### src/rtl/amber48_uart_rx_if.sv
// Valid/ready pop channel between the UART receive FIFO and its MMIO consumer.
interface amber48_uart_rx_if;
    logic [7:0] data_o;
    logic       valid_o;
    logic       ready_i;

    modport master (output data_o, output valid_o, input ready_i);
    modport slave  (input data_o, input valid_o, output ready_i);
endinterface

### src/rtl/amber48_uart_rx.sv
// amber48 UART receiver: 2-flop synchroniser, 8N1 deserialiser FSM and a small pop FIFO.
// Define AMBER48_UART_RX_PARITY_EN to add an even-parity bit and the parity_err_o flag.
module amber48_uart_rx #(
    parameter int unsigned CLOCK_FREQ_HZ = 27_000_000,
    parameter int unsigned BAUD_RATE     = 115_200,
    parameter int unsigned FIFO_DEPTH    = 4
) (
    input  logic               sys_clk,
    input  logic               rst_sync_n,
    input  logic               rx_i,
    amber48_uart_rx_if.master  pop,
    output logic               frame_err_o,
    output logic               overrun_o,
`ifdef AMBER48_UART_RX_PARITY_EN
    output logic               parity_err_o,
`endif
    input  logic               err_clr_i,
    output logic               busy_o
);

    localparam int unsigned CLKS_PER_BIT = CLOCK_FREQ_HZ / BAUD_RATE;
    localparam int unsigned HALF_BIT     = CLKS_PER_BIT / 2;
    localparam int unsigned CNT_W        = $clog2(CLKS_PER_BIT);
    localparam int unsigned PTR_W        = $clog2(FIFO_DEPTH);
    localparam int unsigned OCC_W        = PTR_W + 1;

    typedef enum logic [2:0] {
        S_IDLE,
        S_START,
        S_DATA,
`ifdef AMBER48_UART_RX_PARITY_EN
        S_PARITY,
`endif
        S_STOP,
        S_BRK_WAIT
    } state_e;

    state_e             state_q, state_n;
    logic [1:0]         sync_q;
    logic               rx_s;
    logic [CNT_W-1:0]   cnt_q;
    logic [2:0]         bit_idx_q;
    logic [7:0]         shift_q;
    logic               tick_c;
    logic               cnt_clr_c, bit_clr_c, shift_c, push_req_c, ferr_set_c;
    logic               busy_q, frame_err_q, overrun_q;

    logic [7:0]         mem_q [FIFO_DEPTH];
    logic [PTR_W-1:0]   wr_ptr_q, rd_ptr_q;
    logic [OCC_W-1:0]   occ_q, occ_n;
    logic [7:0]         data_q, data_n;
    logic               valid_q;
    logic               pop_c, full_c, push_c, ovr_set_c;

`ifdef AMBER48_UART_RX_PARITY_EN
    logic               par_bad_q, perr_set_c, parity_err_q;
`endif

    assign rx_s   = sync_q[1];
    assign tick_c = (state_q == S_START) ? (cnt_q == CNT_W'(HALF_BIT - 1))
                                         : (cnt_q == CNT_W'(CLKS_PER_BIT - 1));

    // Line synchroniser; resets to the idle-high level.
    always_ff @(posedge sys_clk or negedge rst_sync_n) begin
        if (!rst_sync_n) sync_q <= 2'b11;
        else             sync_q <= {sync_q[0], rx_i};
    end

    // FSM state register.
    always_ff @(posedge sys_clk or negedge rst_sync_n) begin
        if (!rst_sync_n) state_q <= S_IDLE;
        else             state_q <= state_n;
    end

    // Next-state logic.
    always_comb begin
        state_n = state_q;
        case (state_q)
            S_IDLE:     if (!rx_s) state_n = S_START;
            S_START:    if (tick_c) state_n = rx_s ? S_IDLE : S_DATA;
`ifdef AMBER48_UART_RX_PARITY_EN
            S_DATA:     if (tick_c && bit_idx_q == 3'd7) state_n = S_PARITY;
            S_PARITY:   if (tick_c) state_n = S_STOP;
`else
            S_DATA:     if (tick_c && bit_idx_q == 3'd7) state_n = S_STOP;
`endif
            S_STOP:     if (tick_c) state_n = rx_s ? S_IDLE : S_BRK_WAIT;
            S_BRK_WAIT: if (rx_s) state_n = S_IDLE;
            default:    state_n = S_IDLE;
        endcase
    end

    // Per-state datapath controls.
    always_comb begin
        cnt_clr_c  = 1'b0;
        bit_clr_c  = 1'b0;
        shift_c    = 1'b0;
        push_req_c = 1'b0;
        ferr_set_c = 1'b0;
`ifdef AMBER48_UART_RX_PARITY_EN
        perr_set_c = 1'b0;
`endif
        case (state_q)
            S_IDLE:     cnt_clr_c = 1'b1;
            S_START: begin
                cnt_clr_c = tick_c;
                bit_clr_c = tick_c;
            end
            S_DATA: begin
                cnt_clr_c = tick_c;
                shift_c   = tick_c;
            end
`ifdef AMBER48_UART_RX_PARITY_EN
            S_PARITY: begin
                cnt_clr_c  = tick_c;
                perr_set_c = tick_c && (^{shift_q, rx_s});
            end
            S_STOP: begin
                cnt_clr_c  = tick_c;
                push_req_c = tick_c && rx_s && !par_bad_q;
                ferr_set_c = tick_c && !rx_s;
            end
`else
            S_STOP: begin
                cnt_clr_c  = tick_c;
                push_req_c = tick_c && rx_s;
                ferr_set_c = tick_c && !rx_s;
            end
`endif
            S_BRK_WAIT: cnt_clr_c = 1'b1;
            default:    cnt_clr_c = 1'b1;
        endcase
    end

    // Shared bit-timing counter, bit index and LSB-first shift register.
    always_ff @(posedge sys_clk or negedge rst_sync_n) begin
        if (!rst_sync_n) begin
            cnt_q     <= '0;
            bit_idx_q <= '0;
            shift_q   <= '0;
        end else begin
            cnt_q <= cnt_clr_c ? '0 : cnt_q + CNT_W'(1);
            if (bit_clr_c)    bit_idx_q <= '0;
            else if (shift_c) bit_idx_q <= bit_idx_q + 3'd1;
            if (shift_c)      shift_q   <= {rx_s, shift_q[7:1]};
        end
    end

    // FIFO push/pop decisions; a pop frees the slot a full-FIFO push needs.
    assign pop_c     = valid_q && pop.ready_i;
    assign full_c    = (occ_q == OCC_W'(FIFO_DEPTH));
    assign push_c    = push_req_c && (!full_c || pop_c);
    assign ovr_set_c = push_req_c && full_c && !pop_c;

    always_comb begin
        occ_n = occ_q + OCC_W'(push_c) - OCC_W'(pop_c);
        data_n = data_q;
        if (pop_c && occ_q > OCC_W'(1))
            data_n = mem_q[rd_ptr_q + PTR_W'(1)];
        else if (push_c && (occ_q == '0 || pop_c))
            data_n = shift_q;
    end

    always_ff @(posedge sys_clk or negedge rst_sync_n) begin
        if (!rst_sync_n) begin
            for (int unsigned i = 0; i < FIFO_DEPTH; i++) mem_q[i] <= '0;
            wr_ptr_q <= '0;
            rd_ptr_q <= '0;
            occ_q    <= '0;
            data_q   <= '0;
            valid_q  <= 1'b0;
        end else begin
            if (push_c) begin
                mem_q[wr_ptr_q] <= shift_q;
                wr_ptr_q        <= wr_ptr_q + PTR_W'(1);
            end
            if (pop_c) rd_ptr_q <= rd_ptr_q + PTR_W'(1);
            occ_q   <= occ_n;
            data_q  <= data_n;
            valid_q <= (occ_n != '0);
        end
    end

    // Sticky flags: a set in the same cycle as a clear wins.
    always_ff @(posedge sys_clk or negedge rst_sync_n) begin
        if (!rst_sync_n) begin
            frame_err_q <= 1'b0;
            overrun_q   <= 1'b0;
            busy_q      <= 1'b0;
        end else begin
            frame_err_q <= ferr_set_c | (frame_err_q & ~err_clr_i);
            overrun_q   <= ovr_set_c  | (overrun_q & ~err_clr_i);
            busy_q      <= (state_n != S_IDLE);
        end
    end

`ifdef AMBER48_UART_RX_PARITY_EN
    always_ff @(posedge sys_clk or negedge rst_sync_n) begin
        if (!rst_sync_n) begin
            par_bad_q    <= 1'b0;
            parity_err_q <= 1'b0;
        end else begin
            if (state_q == S_PARITY && tick_c) par_bad_q <= ^{shift_q, rx_s};
            parity_err_q <= perr_set_c | (parity_err_q & ~err_clr_i);
        end
    end

    assign parity_err_o = parity_err_q;
`endif

    assign pop.data_o  = data_q;
    assign pop.valid_o = valid_q;
    assign frame_err_o = frame_err_q;
    assign overrun_o   = overrun_q;
    assign busy_o      = busy_q;

endmodule
### src/flat_wrapper.sv
// flat-port wrapper written by rule: the top's interface ports become plain ports
module amber48_uart_rx_flat 
#(
    parameter int unsigned CLOCK_FREQ_HZ = 27_000_000,
    parameter int unsigned BAUD_RATE     = 115_200,
    parameter int unsigned FIFO_DEPTH    = 4
)
  (sys_clk, rst_sync_n, rx_i, frame_err_o, overrun_o, err_clr_i, busy_o, pop_data_o, pop_valid_o, pop_ready_i);
  amber48_uart_rx_if pop_i ();
  input  logic sys_clk;
  input  logic rst_sync_n;
  input  logic rx_i;
  output logic frame_err_o;
  output logic overrun_o;
  input  logic err_clr_i;
  output logic busy_o;
  output wire logic [$bits(pop_i.data_o)-1:0] pop_data_o;
  output wire logic [$bits(pop_i.valid_o)-1:0] pop_valid_o;
  input wire logic [$bits(pop_i.ready_i)-1:0] pop_ready_i;
  assign pop_data_o = pop_i.data_o;
  assign pop_valid_o = pop_i.valid_o;
  assign pop_i.ready_i = pop_ready_i;
  amber48_uart_rx #(.CLOCK_FREQ_HZ(CLOCK_FREQ_HZ), .BAUD_RATE(BAUD_RATE), .FIFO_DEPTH(FIFO_DEPTH)) u_core (.sys_clk(sys_clk), .rst_sync_n(rst_sync_n), .rx_i(rx_i), .pop(pop_i), .frame_err_o(frame_err_o), .overrun_o(overrun_o), .err_clr_i(err_clr_i), .busy_o(busy_o));
endmodule
### config.mk
export PLATFORM = asap7
export DESIGN_NAME = amber48_uart_rx_flat
export DESIGN_NICKNAME = d
export VERILOG_FILES = /design/src/rtl/amber48_uart_rx_if.sv /design/src/rtl/amber48_uart_rx.sv /design/src/flat_wrapper.sv
export SDC_FILE = /design/constraint.sdc
export NUM_CORES = 1
export LEC_CHECK = 0
export BUFFER_PORTS_ARGS = -buffer_cell BUFx2_ASAP7_75t_R
export CAP_MARGIN = 40
export CORE_ASPECT_RATIO = 0.9
export CORE_UTILIZATION = 55
export CORNER = TC
export DETAILED_ROUTE_END_ITERATION = 8
export GPL_TIMING_DRIVEN = 0
export PLACE_DENSITY = 0.8
export SYNTH_ARGS = -nofsm -noshare
export SYNTH_HDL_FRONTEND = slang
export SYNTH_SLANG_ARGS = --single-unit
### constraint.sdc
# times in ps, capacitances in fF
create_clock -name sys_clk -period 370 [get_ports sys_clk]
set_input_delay 55.5 -clock sys_clk [delete_from_list [all_inputs] [get_ports sys_clk]]
set_output_delay 55.5 -clock sys_clk [all_outputs]
set_load 0.5 [all_outputs]
After elaboration in Yosys (flattened, before gate mapping)
Index checks and enable logic that the tools add are counted.
{ "totals": {"regBits": 75, "inputBits": 5, "out_inout_bits": 12, "elab_cells": 89} }
{ "op_classes": {"addsub": 6, "magnitude_cmp": 4, "n_eq_ne": 8, "mux": 25, "bitwise_logic": 7, "n_reduce_logical": 22} }
{ "op_table": {"columns": ["operator", "n"], "rows": [
  ["8-bit 2-to-1 mux", 6],
  ["32-bit bitwise mux", 1],
  ["3-bit 2-to-1 mux", 8],
  ["8-bit binary-select mux with 2-bit select", 1],
  ["8-bit demux with 2-bit select", 1],
  ["3-bit case mux with 5 select lines", 1],
  ["1-bit logical AND", 10],
  ["3-bit == test (second input constant)", 3],
  ["8-bit by 1-bit adder with 8-bit output (second input constant)", 1],
  ["8-bit by 7-bit == test with 1-bit output (second input constant)", 1],
  ["8-bit == test (second input constant)", 1],
  ["3-bit by 2-bit == test with 1-bit output (second input constant)", 2],
  ["3-bit greater-or-equal comparator (second input constant)", 2],
  ["3-bit zero test", 2],
  ["1-bit 2-to-1 mux", 6],
  ["2-bit inverter with 3-bit output", 2],
  ["3-bit nonzero test", 2],
  ["2-bit by 1-bit adder with 2-bit output (second input constant)", 2],
  ["2-bit nonzero test", 2],
  ["3-bit by 1-bit adder with 3-bit output", 1],
  ["3-bit by 1-bit adder with 3-bit output (second input constant)", 1],
  ["3-bit by 1-bit == test with 1-bit output (second input constant)", 1],
  ["3-bit by 1-bit > comparator with 1-bit output (second input constant)", 1],
  ["1-bit zero test", 3],
  ["8 further kinds", 11]
]} }

Longest topological paths before layout
Gate-level depths: netlist (run 1).
{ "logic_depth": {"ltp_word": 8, "ltp_mapped": 8, "ltp_nobuf": 8} }

Worst setup path before layout (run 1)
Ideal clock, no wire load.
{ "synth_timing": {"kind": "register -> register", "startpoint": "reg u_core.state_q[2]", "endpoint": "reg u_core.valid_q, in the netlist u_core.pop.valid_o", "setup_time_ps": 8.5, "arrival_ps": 306.1, "required_time_ps": 361.5, "path_slack_ps": 55.4, "stages_incl_launch_ff": 9, "n_path_buf": 0, "period_less_slack_ps": 314.6, "path_cell_list": "DFFASRHQNx1 > INVx2 > OR4x1 > OR3x1 > INVx1 > AND2x2 > FAx1 > XNOR2x2 > OR4x1"} }
{ "synth_between": {"elab_chain_len": 8, "word_cells_on_any_way": 9, "classes_between": "add/sub (2); eq/ne (2); mux (2); reduce/logical (3)"} }
{ "synth_rtl": {"columns": ["item", "line_no", "source"], "rows": [
  ["start: declaration", "amber48_uart_rx.sv:38", "state_e state_q, state_n;"],
  ["start signal: assignment", "amber48_uart_rx.sv:72", "else state_q <= state_n;"],
  ["3-bit by 1-bit == test with 1-bit output", "amber48_uart_rx.sv:60", "assign tick_c = (state_q == S_START) ? (cnt_q == CNT_W'(HALF_BIT - 1))"],
  ["1-bit 2-to-1 mux", "amber48_uart_rx.sv:60", null],
  ["1-bit logical AND", "amber48_uart_rx.sv:126", "push_req_c = tick_c && rx_s;"],
  ["1-bit 2-to-1 mux *", "amber48_uart_rx.sv:103", "case (state_q)"],
  ["1-bit logical AND *", "amber48_uart_rx.sv:152", "assign push_c = push_req_c && (!full_c || pop_c);"],
  ["3-bit by 1-bit adder with 3-bit output *", "amber48_uart_rx.sv:156", "occ_n = occ_q + OCC_W'(push_c) - OCC_W'(pop_c);"],
  ["3-bit by 1-bit subtractor with 3-bit output *", "amber48_uart_rx.sv:156", null],
  ["named net u_core.occ_n[2]", "amber48_uart_rx.sv:50", "logic [OCC_W-1:0] occ_q, occ_n;"],
  ["3-bit nonzero test *", "amber48_uart_rx.sv:180", "valid_q <= (occ_n != '0);"],
  ["end signal: assignment", "amber48_uart_rx.sv:180", null],
  ["end: declaration", "amber48_uart_rx.sv:52", "logic valid_q;"]
]} }
The timed path passes the listed nets; every way through them passes the cells marked *.
A chain may end at the register's enable or synchronous reset.

Worst setup path in the final report (run 1)
{ "layout_timing": {"startpoint": "reg u_core.cnt_q[2]", "endpoint": "reg u_core.valid_q, in the netlist u_core.pop.valid_o"} }
{ "layout_between": {"elab_chain_len": 8, "word_cells_on_any_way": 9, "classes_between": "add/sub (2); eq/ne (2); mux (2); reduce/logical (3)"} }
{ "layout_rtl": {"columns": ["item", "line_no", "source"], "rows": [
  ["start: declaration", "amber48_uart_rx.sv:41", "logic [CNT_W-1:0] cnt_q;"],
  ["start signal: assignment", "amber48_uart_rx.sv:142", "cnt_q <= cnt_clr_c ? '0 : cnt_q + CNT_W'(1);"],
  ["8-bit == test or 8-bit by 7-bit == test with 1-bit output (tied branches)", "amber48_uart_rx.sv:61, amber48_uart_rx.sv:60", null],
  ["1-bit 2-to-1 mux *", "amber48_uart_rx.sv:60", null],
  ["1-bit logical AND *", "amber48_uart_rx.sv:126", null],
  ["1-bit 2-to-1 mux *", "amber48_uart_rx.sv:103", null],
  ["1-bit logical AND *", "amber48_uart_rx.sv:152", null],
  ["3-bit by 1-bit adder with 3-bit output *", "amber48_uart_rx.sv:156", null],
  ["3-bit by 1-bit subtractor with 3-bit output *", "amber48_uart_rx.sv:156", null],
  ["named net u_core.occ_n[1]", "amber48_uart_rx.sv:50", null],
  ["3-bit nonzero test *", "amber48_uart_rx.sv:180", null]
]} }
Marks and branches as above.

==> results of run 1 <==
## synthesized netlist by cell type (2+ instances only)
master / n
OR5x1: 2
NAND2x1: 21
AOI211x1: 3
OA211x2: 13
OR5x2: 4
OA21x2: 13
AO22x1: 3
AO32x1: 2
NOR2x1: 9
INVx1: 27
OA222x2: 2
OR4x1: 3
AND2x2: 50
AND5x1: 3
INVx2: 3
AOI21x1: 35
XNOR2x2: 7
AND4x1: 3
OAI21x1: 10
BUFx3: 7
OR3x1: 8
AO211x2: 8
DFFASRHQNx1: 75
BUFx6f: 3
NOR3x2: 4
AND3x1: 8
BUFx2: 17
OR2x2: 14
AO21x1: 11
## power by group
group | switching (mW) | total, mW | leakage [nW] | internal [mW]
Combinational | 0.103 | 0.217 | 40.2 | 0.114
Clock | 0.0872 | 0.160 | 2.15 | 0.0723
Sequential | 0.0159 | 0.227 | 13.3 | 0.211
## timing repair
action,in CTS,in global routing
hold buffers,1,0
gates resized for setup,0,0
endpoints found under the hold margin,1,0
## cell type report
type	count	area [sq um]
multi-input cells	245	27.4
repair buffers	19	1.82
well taps	72	2.10
flip-flops and latches	75	28.4
plain buffers	29	2.58
fillers	523	37.8
tie cells	75	3.28
inverters	30	1.36
clock inverters	5	0.408
clock buffers	11	1.33
## layer usage
metal  global-route usage (%)  wire length [um]
M2                       19.0               373
M3                       17.4               507
M4                       2.38                88
M5                       1.72                15
M6                          0                 0
M7                          0                 0
## final timing paths
path,cells after the start,slack [ps],start,to
setup / recovery,8,27,u_core.cnt_q[2],u_core.pop.valid_o
hold / removal,1,7,rst_sync_n,u_core.cnt_q[3]
setup reg to reg,8,27,u_core.cnt_q[2],u_core.pop.valid_o
hold reg to reg,1,47,u_core.sync_q[0],u_core.sync_q[1]
max in group asynchronous,2,274,rst_sync_n,u_core.sync_q[1]
min in group sys_clk,2,8,rx_i,u_core.sync_q[0]
## stage by stage
step / total power, mW / area (sq um) / std cells / worst slack [ps]
2_1_floorplan: 0.410 / 63.0 / 454 / 55.4
6_report: 0.603 / 68.7 / 561 / 26.7
5_1_grt: 0.623 / 68.7 / 561 / 12.9
3_5_place_dp: 0.449 / 66.9 / 544 / 34.8
4_1_cts: 0.605 / 68.7 / 561 / 29.4
3_3_place_gp: 0.444 / 66.3 / 542 / 40.1
## sequential cells by signal, summed over array words and instances (netlist names)
name,cells
u_core.bit_idx_q,3
u_core.frame_err_o,1
u_core.busy_o,1
u_core.shift_q,8
u_core.mem_q,32
u_core.cnt_q,8
u_core.sync_q,2
u_core.pop.data_o,8
u_core.occ_q,3
u_core.wr_ptr_q,2
u_core.overrun_o,1
u_core.rd_ptr_q,2
u_core.pop.valid_o,1
u_core.state_q,3
## critical path: stages (launching register included)
cell         delay (ps)
DFFASRHQNx1          85
INVx2                14
OR5x1                63
OR3x1                41
INVx1                13
AND2x2               24
FAx1                 43
INVx1                18
OR4x1                34
## logic make-up after synthesis
family | share of synthesized area (%)
DFF | 47.5
AOI/OAI and AO/OA | 21.3
and+or+nand+nor | 21.8
xor gates and xnor gates | 2.44
adders and majority gates | 0.341
other | 0.0731
buffers and inverters | 6.58
==> results by group, run 1 <==
Global route
  • Remaining global-route overflow: 0
  • Largest net degree at the start of global routing: 33
  • Global-route wire length before repair: 1660 um
  • Vias in the first global route: 3,534
  • Total track usage: 8.27%

STA
  • Final hold slack: 6.54 ps
  • Final min period: 343 ps
  • Worst-Margin Slew: 132 ps
  • Unrepaired setup endpoints after global routing: false
  • Setup_tns: 0 ps
  • Pins over their slew limit: 0
  • Final count of hold timing violations: 0
  • Relative slew margins: 58.8%
  • Worst-case clock skew: 4.76 ps
  • # setup viols final: 0
  • Tcrit/Tclk final: 92.8%
  • Fmax achieved: 2910 MHz

Finish
  • Nets@finish: 490
  • Ant. Diodes: 0
  • Commonest non-fill, non-tap cells in the layout: DFFASRHQNx1, TIEHIx1, AND2x2
  • Fraction of layout cells with a size suffix above 1: 38.2%
  • Area Growth Syn to Fin: 14.9%
  • Final Util: 64.5%

Logic synthesis
  • Synth Warn #: 1
  • Netlist cell types: 41
  • Share of synthesized flip-flops with an asynchronous set or reset: 100%
  • Flops & latches, synth: 75
  • Synth area leader: DFFASRHQNx1
  • Share of the synthesized area in the top cell type: 47.5%
  • Syn Std Cell Area: 59.8 sq um
  • Main synth FF type: DFFASRHQNx1
  • Synth area leaders: DFFASRHQNx1, AND2x2, AOI21x1
  • Avg Cell Area, Syn: 0.157 sq um
  • Sequential area share after synthesis: 47.5%
  • Post-Synthesis Cells: 380

Clocking
  • TritonCTS Buffers: 9
  • Clock sinks: 75
  • Clk root buf: BUFx4
  • CTS max path bufs: 2
  • H-tree levels: 3
  • Clk Latency, worst-skew pair: 63 ps
  • CTS clk-pin slew, worst paths: 25 ps
  • Post-CTS Setup Bufs: 0
  • CTS tree: done

Detailed routing
  • Total number of vias: 3,763
  • Detailed-route wire length: 985 um
  • Post-route DRC: 0
  • Vias per cell: 6.71
  • DRT Pass-1 Iters: 2
  • Antenna Nets Post-Route: 0
  • Routed WL per cell: 1.76 um
  • DRT iter0 DRCs: 87

Floorplan
  • FP Rows: 36
  • Core area: 107 sq um
  • DIE AREA: 154 sq um
  • Total I/O pin count: 17
  • Die H: 11.9 um
  • Die width: 13.0 um
  • Starting Density: 56.1%

Min path
  • HP Class: input port to async pin

Pwr
  • PwrDens: 8780 nW/um^2
  • Worst VDD drop: 0.00604 V
  • Pleak: 55.7 nW

Setup path
  • CP Class: register to register
  • Worst EP arrival: 401 ps
  • Startpoint Class: register
  • Maximum fanout along the worst path: 7
  • Worst Path Required: 428 ps
  • CP endpoint kind: register

Placement
  • GP Congestion: 0.539
  • DP HPWL: 749 um
  • Port bufs: 16

Job
  • Max-Cap Viols: 0

Run status
  • Outcome: completed
No activity file was read; power rests on OpenSTA's default activity.
==> inputs of run 2 (changes only) <==
BUFFER_PORTS_ARGS = default   (was -buffer_cell BUFx2_ASAP7_75t_R)
CTS_BUF_LIST = BUFx8_ASAP7_75t_R   (was default)
DONT_BUFFER_PORTS = 1   (was default)
GPL_ROUTABILITY_DRIVEN = 0   (was default)
PLACE_DENSITY = 0.79   (was 0.8)
==> run 2 against run 1 <==
Compared with the run above:
- sequential share of layout area is 0.70 points higher
- non-clock buffer count decreased by 16
- setup slack improved by 2.1 ps
- die area is the same
- register-to-register slack gained 2 ps
- routed wire length grew 1.8%
- maximum frequency is 0.62% higher
- global-route usage grew 0.33 points
- utilization decreased by 1.1 points
- combinational power is 6% lower
- critical endpoint unchanged
- largest power group unchanged
==> results by group, run 2 (synthesis results as in run 1) <==
Pwr
  • Clk pwr share: 29.8%
  • Sw Pwr: 0.203 mW
  • Worst VDD drop: 0.00596 V
  • PwrDens: 9110 nW/um^2
  • Pleak: 54.2 nW
  • Switch share: 33.0%
  • P_int: 0.412 mW
  • Comb power frac: 33.2%
  • Total chip power: 0.616 mW
  • Sequential share of power: 37.0%

Clocking
  • Clk root buf: BUFx8
  • H-tree levels: 3
  • Clk Latency, worst-skew pair: 54 ps
  • CTS clk-pin slew, worst paths: 16 ps
  • TritonCTS Buffers: 9
  • CTS tree: done
  • CTS max path bufs: 2
  • Clock sinks: 75

Placement
  • Dpl ws: 32.9 ps
  • Port bufs: 0
  • DP HPWL: 741 um

Detailed routing
  • M2 wire length: 371 um
  • WL M3: 522 um
  • Antenna Nets Post-Route: 0
  • Routed WL per cell: 1.84 um
  • Vias per cell: 6.84
  • M4 wire len: 94 um
  • DRT Pass-1 Iters: 4
  • Post-route DRC: 0
  • Total number of vias: 3,723
  • DRT iter0 DRCs: 87
  • Detailed-route wire length: 1000 um

STA
  • Final min period: 341 ps
  • # setup viols final: 0
  • Setup_tns: 0 ps
  • Worst-case clock skew: 3.69 ps
  • Final Worst Setup Slack: 28.9 ps
  • Worst-Margin Slew: 130 ps
  • Fmax achieved: 2930 MHz
  • Relative slew margins: 59.2%
  • Final hold slack: 5.70 ps
  • Final count of hold timing violations: 0
  • Tcrit/Tclk final: 92.2%
  • Pins over their slew limit: 0
  • Unrepaired setup endpoints after global routing: false

Finish
  • Ant. Diodes: 0
  • Commonest non-fill, non-tap cells in the layout: DFFASRHQNx1, TIEHIx1, AND2x2
  • Fraction of layout cells with a size suffix above 1: 36.0%
  • Nets@finish: 474
  • Largest register FFs: 32
  • Biggest register: u_core.mem_q
  • Area Growth Syn to Fin: 13.0%
  • Final Util: 63.4%

Setup path
  • CP Class: register to register
  • Worst Path Required: 418 ps
  • Maximum fanout along the worst path: 7
  • Worst EP arrival: 389 ps
  • Startpoint Class: register
  • CP endpoint kind: register

Min path
  • HP Class: input port to async pin

Global route
  • Largest net degree at the start of global routing: 76
  • Remaining global-route overflow: 0
  • Vias in the first global route: 3,479
  • Global-route wire length before repair: 1700 um
  • Total track usage: 8.60%

Run status
  • Outcome: completed

Floorplan
  • Die H: 11.9 um
  • Total I/O pin count: 17
  • Starting Density: 56.1%
  • Die width: 13.0 um
  • DIE AREA: 154 sq um
  • FP Rows: 36
  • Core area: 107 sq um

Job
  • Max-Cap Viols: 0
run 2: routing by layer:
metal	GRT usage (%)	vias to the layer above	part of all wire, %
M7	0	-	0
M6	0	0	0
M5	2.24	0	1.4
M4	2.12	22	9.4
M3	17.4	204	52
M2	20.4	2117	37
M1	-	1380	-
run 2: area by class of cell:
cell class                      instances  area (sq um)
Clock inverter                          5         0.350
Timing Repair Buffer                    3         0.321
Sequential cell                        75          28.4
Inverter                               30          1.36
Tie cell                               75          3.28
Tap cell                               72          2.10
Buffer                                 29          2.58
Clock buffer                           10          1.75
Fill cell                             550          39.0
Multi-Input combinational cell        245          27.4
run 2: worst max-delay path, stage by stage, from the launching register on:
cell	delay [ps]
DFFASRHQNx1	85
INVx2	23
OR4x1	54
OR3x1	38
INVx1	14
AND2x2	25
FAx1	43
INVx1	18
OR4x1	35
run 2: repair_timing:
action	in CTS	in global routing
hold endpoints to repair	76	1
hold buffers	2	1
setup buffers	0	0
run 2: through the flow:
step           cells  instance area, sq um
6_report         544                  67.6
5_1_grt          544                  67.6
4_1_cts          543                  67.5
3_5_place_dp     526                  65.1
3_3_place_gp     526                  65.1
2_1_floorplan    454                  63.0
run 2: path summary, 6_finish.rpt:
path	startpoint	end	slack (ps)	depth (start not counted)
setup / recovery	u_core.state_q[2]	u_core.pop.valid_o	29	8
hold / removal	rst_sync_n	u_core.pop.data_o[0]	6	1
setup reg to reg	u_core.state_q[2]	u_core.pop.valid_o	29	8
hold reg to reg	u_core.sync_q[0]	u_core.sync_q[1]	47	1
max in group asynchronous	rst_sync_n	u_core.sync_q[0]	296	1
min in group sys_clk	err_clr_i	u_core.overrun_o	12	2
run 2: power groups by stage:
stage	combinational [mW]	clock, mW	sequential, mW
2_1_floorplan	0.179	0	0.231
3_3_place_gp	0.196	0	0.233
3_5_place_dp	0.199	0	0.233
4_1_cts	0.205	0.184	0.228
5_1_grt	0.216	0.192	0.229
6_report	0.205	0.183	0.228
==> inputs of run 3 (changes only) <==
CORE_ASPECT_RATIO = default   (was 0.9)
==> run 3 against run 2 <==
Compared with the run above:
- clock power about the same
- combinational power about the same
- sequential cell count did not move
- critical path depth unchanged
- clock skew is 0.80 ps higher
- global-route usage fell by 0.42 points
==> results by group, run 3 (synthesis results as in run 1) <==
Setup path
  • Worst r2r dst: u_core.pop.valid_o
  • Slowest CP cell: DFFASRHQNx1
  • Worst Setup SP: u_core.state_q[2]
  • Worst EP arrival: 394 ps
  • CP bufs+invs: 3
  • Maximum fanout along the worst path: 7
  • Worst Path Required: 417 ps
  • R2r setup slk: 23 ps
  • CP Class: register to register
  • Worst path max stage delay: 84 ps
  • Worst flop-to-flop path startpoint: u_core.state_q[2]
  • Reg2Reg Depth: 8
  • CP endpoint kind: register
  • Setup crit end: u_core.pop.valid_o
  • Crit path depth: 8
  • Startpoint Class: register
  • CP Cell Sequence: INVx2, OR4x1, OR3x1, INVx1, AND2x2, FAx1, INVx1, OR4x1
  • Top Family by Delay on Critical Path: simple AND/OR/NAND/NOR gates

Floorplan
  • Total I/O pin count: 17
  • Die width: 12.4 um
  • FP Rows: 38
  • Die H: 12.4 um
  • Starting Density: 56.2%
  • Core area: 106 sq um
  • DIE AREA: 154 sq um

STA
  • Fmax achieved: 2880 MHz
  • Tcrit/Tclk final: 93.8%
  • # setup viols final: 0
  • Unrepaired setup endpoints after global routing: false
  • Relative slew margins: 60.1%
  • Final count of hold timing violations: 0
  • Pins over their slew limit: 0
  • Final min period: 347 ps
  • Final Worst Setup Slack: 23.0 ps
  • Worst-Margin Slew: 128 ps
  • Worst-case clock skew: 4.49 ps
  • Setup_tns: 0 ps

Clocking
  • Post-CTS Setup Bufs: 0
  • Clock sinks: 75
  • CTS tree: done
  • Clk Latency, worst-skew pair: 54 ps
  • CTS max path bufs: 2
  • H-tree levels: 3
  • TritonCTS Buffers: 9
  • Clk root buf: BUFx8
  • CTS Hold Bufs: 2
  • CTS clk-pin slew, worst paths: 16 ps

Finish
  • Area Growth Syn to Fin: 13.1%
  • Largest register FFs: 32
  • Nets@finish: 473
  • Biggest register: u_core.mem_q
  • Commonest non-fill, non-tap cells in the layout: DFFASRHQNx1, TIEHIx1, AND2x2
  • Ant. Diodes: 0
  • Fraction of layout cells with a size suffix above 1: 36.0%

Global route
  • Global-route wire length before repair: 1630 um
  • Largest net degree at the start of global routing: 76
  • Vias in the first global route: 3,488
  • Total track usage: 8.18%
  • Remaining global-route overflow: 0

Pwr
  • Pleak: 54.1 nW
  • Worst VDD drop: 0.00494 V
  • PwrDens: 9080 nW/um^2

Detailed routing
  • Routed WL per cell: 1.74 um
  • Post-route DRC: 0
  • Vias per cell: 6.56
  • Total number of vias: 3,596
  • DRT Pass-1 Iters: 3
  • Antenna Nets Post-Route: 0
  • DRT iter0 DRCs: 109
  • Detailed-route wire length: 952 um

Placement
  • DP HPWL: 714 um
  • Port bufs: 0
  • Dpl ws: 30.7 ps

Job
  • Max-Cap Viols: 0

Run status
  • Outcome: completed

Min path
  • HP Class: input port to register
-- run 3: changes by cell type in the layout (fill, tap and decap cells not counted) --
cell and change:
BUFx2 -1, INVx2 +3, INVx3 -1, INVx4 -1
-- run 3: final cells by class --
type,count,area [sq um]
clock buffer,10,1.75
sequential,75,28.4
multi-input combinational,245,27.4
timing repair buffer,2,0.248
clock inverter,6,0.365
fill,531,38.8
buffer,29,2.58
tap,76,2.22
tie,75,3.28
inverter,30,1.36
-- run 3: worst min path at each step --
stage	start	end	slack, ps	cells after the start
after detailed placement	rst_sync_n	u_core.cnt_q[0]	36	0
after global routing	rx_i	u_core.sync_q[0]	0.4	1
after CTS	rx_i	u_core.sync_q[0]	2	1
after global placement	rst_sync_n	u_core.cnt_q[0]	36	0
final	rx_i	u_core.sync_q[0]	3	1
after floorplan	rst_sync_n	u_core.sync_q[0]	29	0
-- run 3: per-stage QoR --
stage / power (mW) / instance area (sq um) / std cells / utilization, % / hold WS [ps]
after floorplan: 0.410 / 63.0 / 454 / - / 28.8
after global placement: 0.428 / 65.3 / 530 / 61.3 / 36.1
after detailed placement: 0.432 / 65.3 / 530 / 61.3 / 35.5
after CTS: 0.615 / 67.6 / 548 / 63.6 / 2.17
after global routing: 0.634 / 67.6 / 548 / 63.6 / 0.385
final: 0.614 / 67.6 / 548 / 63.6 / 2.57
-- run 3: power by group --
group	switching, mW	leakage [nW]	internal (mW)
clock	0.0847	2.72	0.0958
combinational	0.101	38.1	0.104
sequential	0.0160	13.3	0.212
-- run 3: layer usage --
metal / vias up / routed length (um) / global-route usage, %
M7: - / 0 / 0
M2: 2040 / 366 / 18.6
M4: 19 / 69 / 2.18
M6: 0 / 0 / 0
M1: 1381 / - / -
M5: 0 / 17 / 2.15
M3: 156 / 498 / 17.1
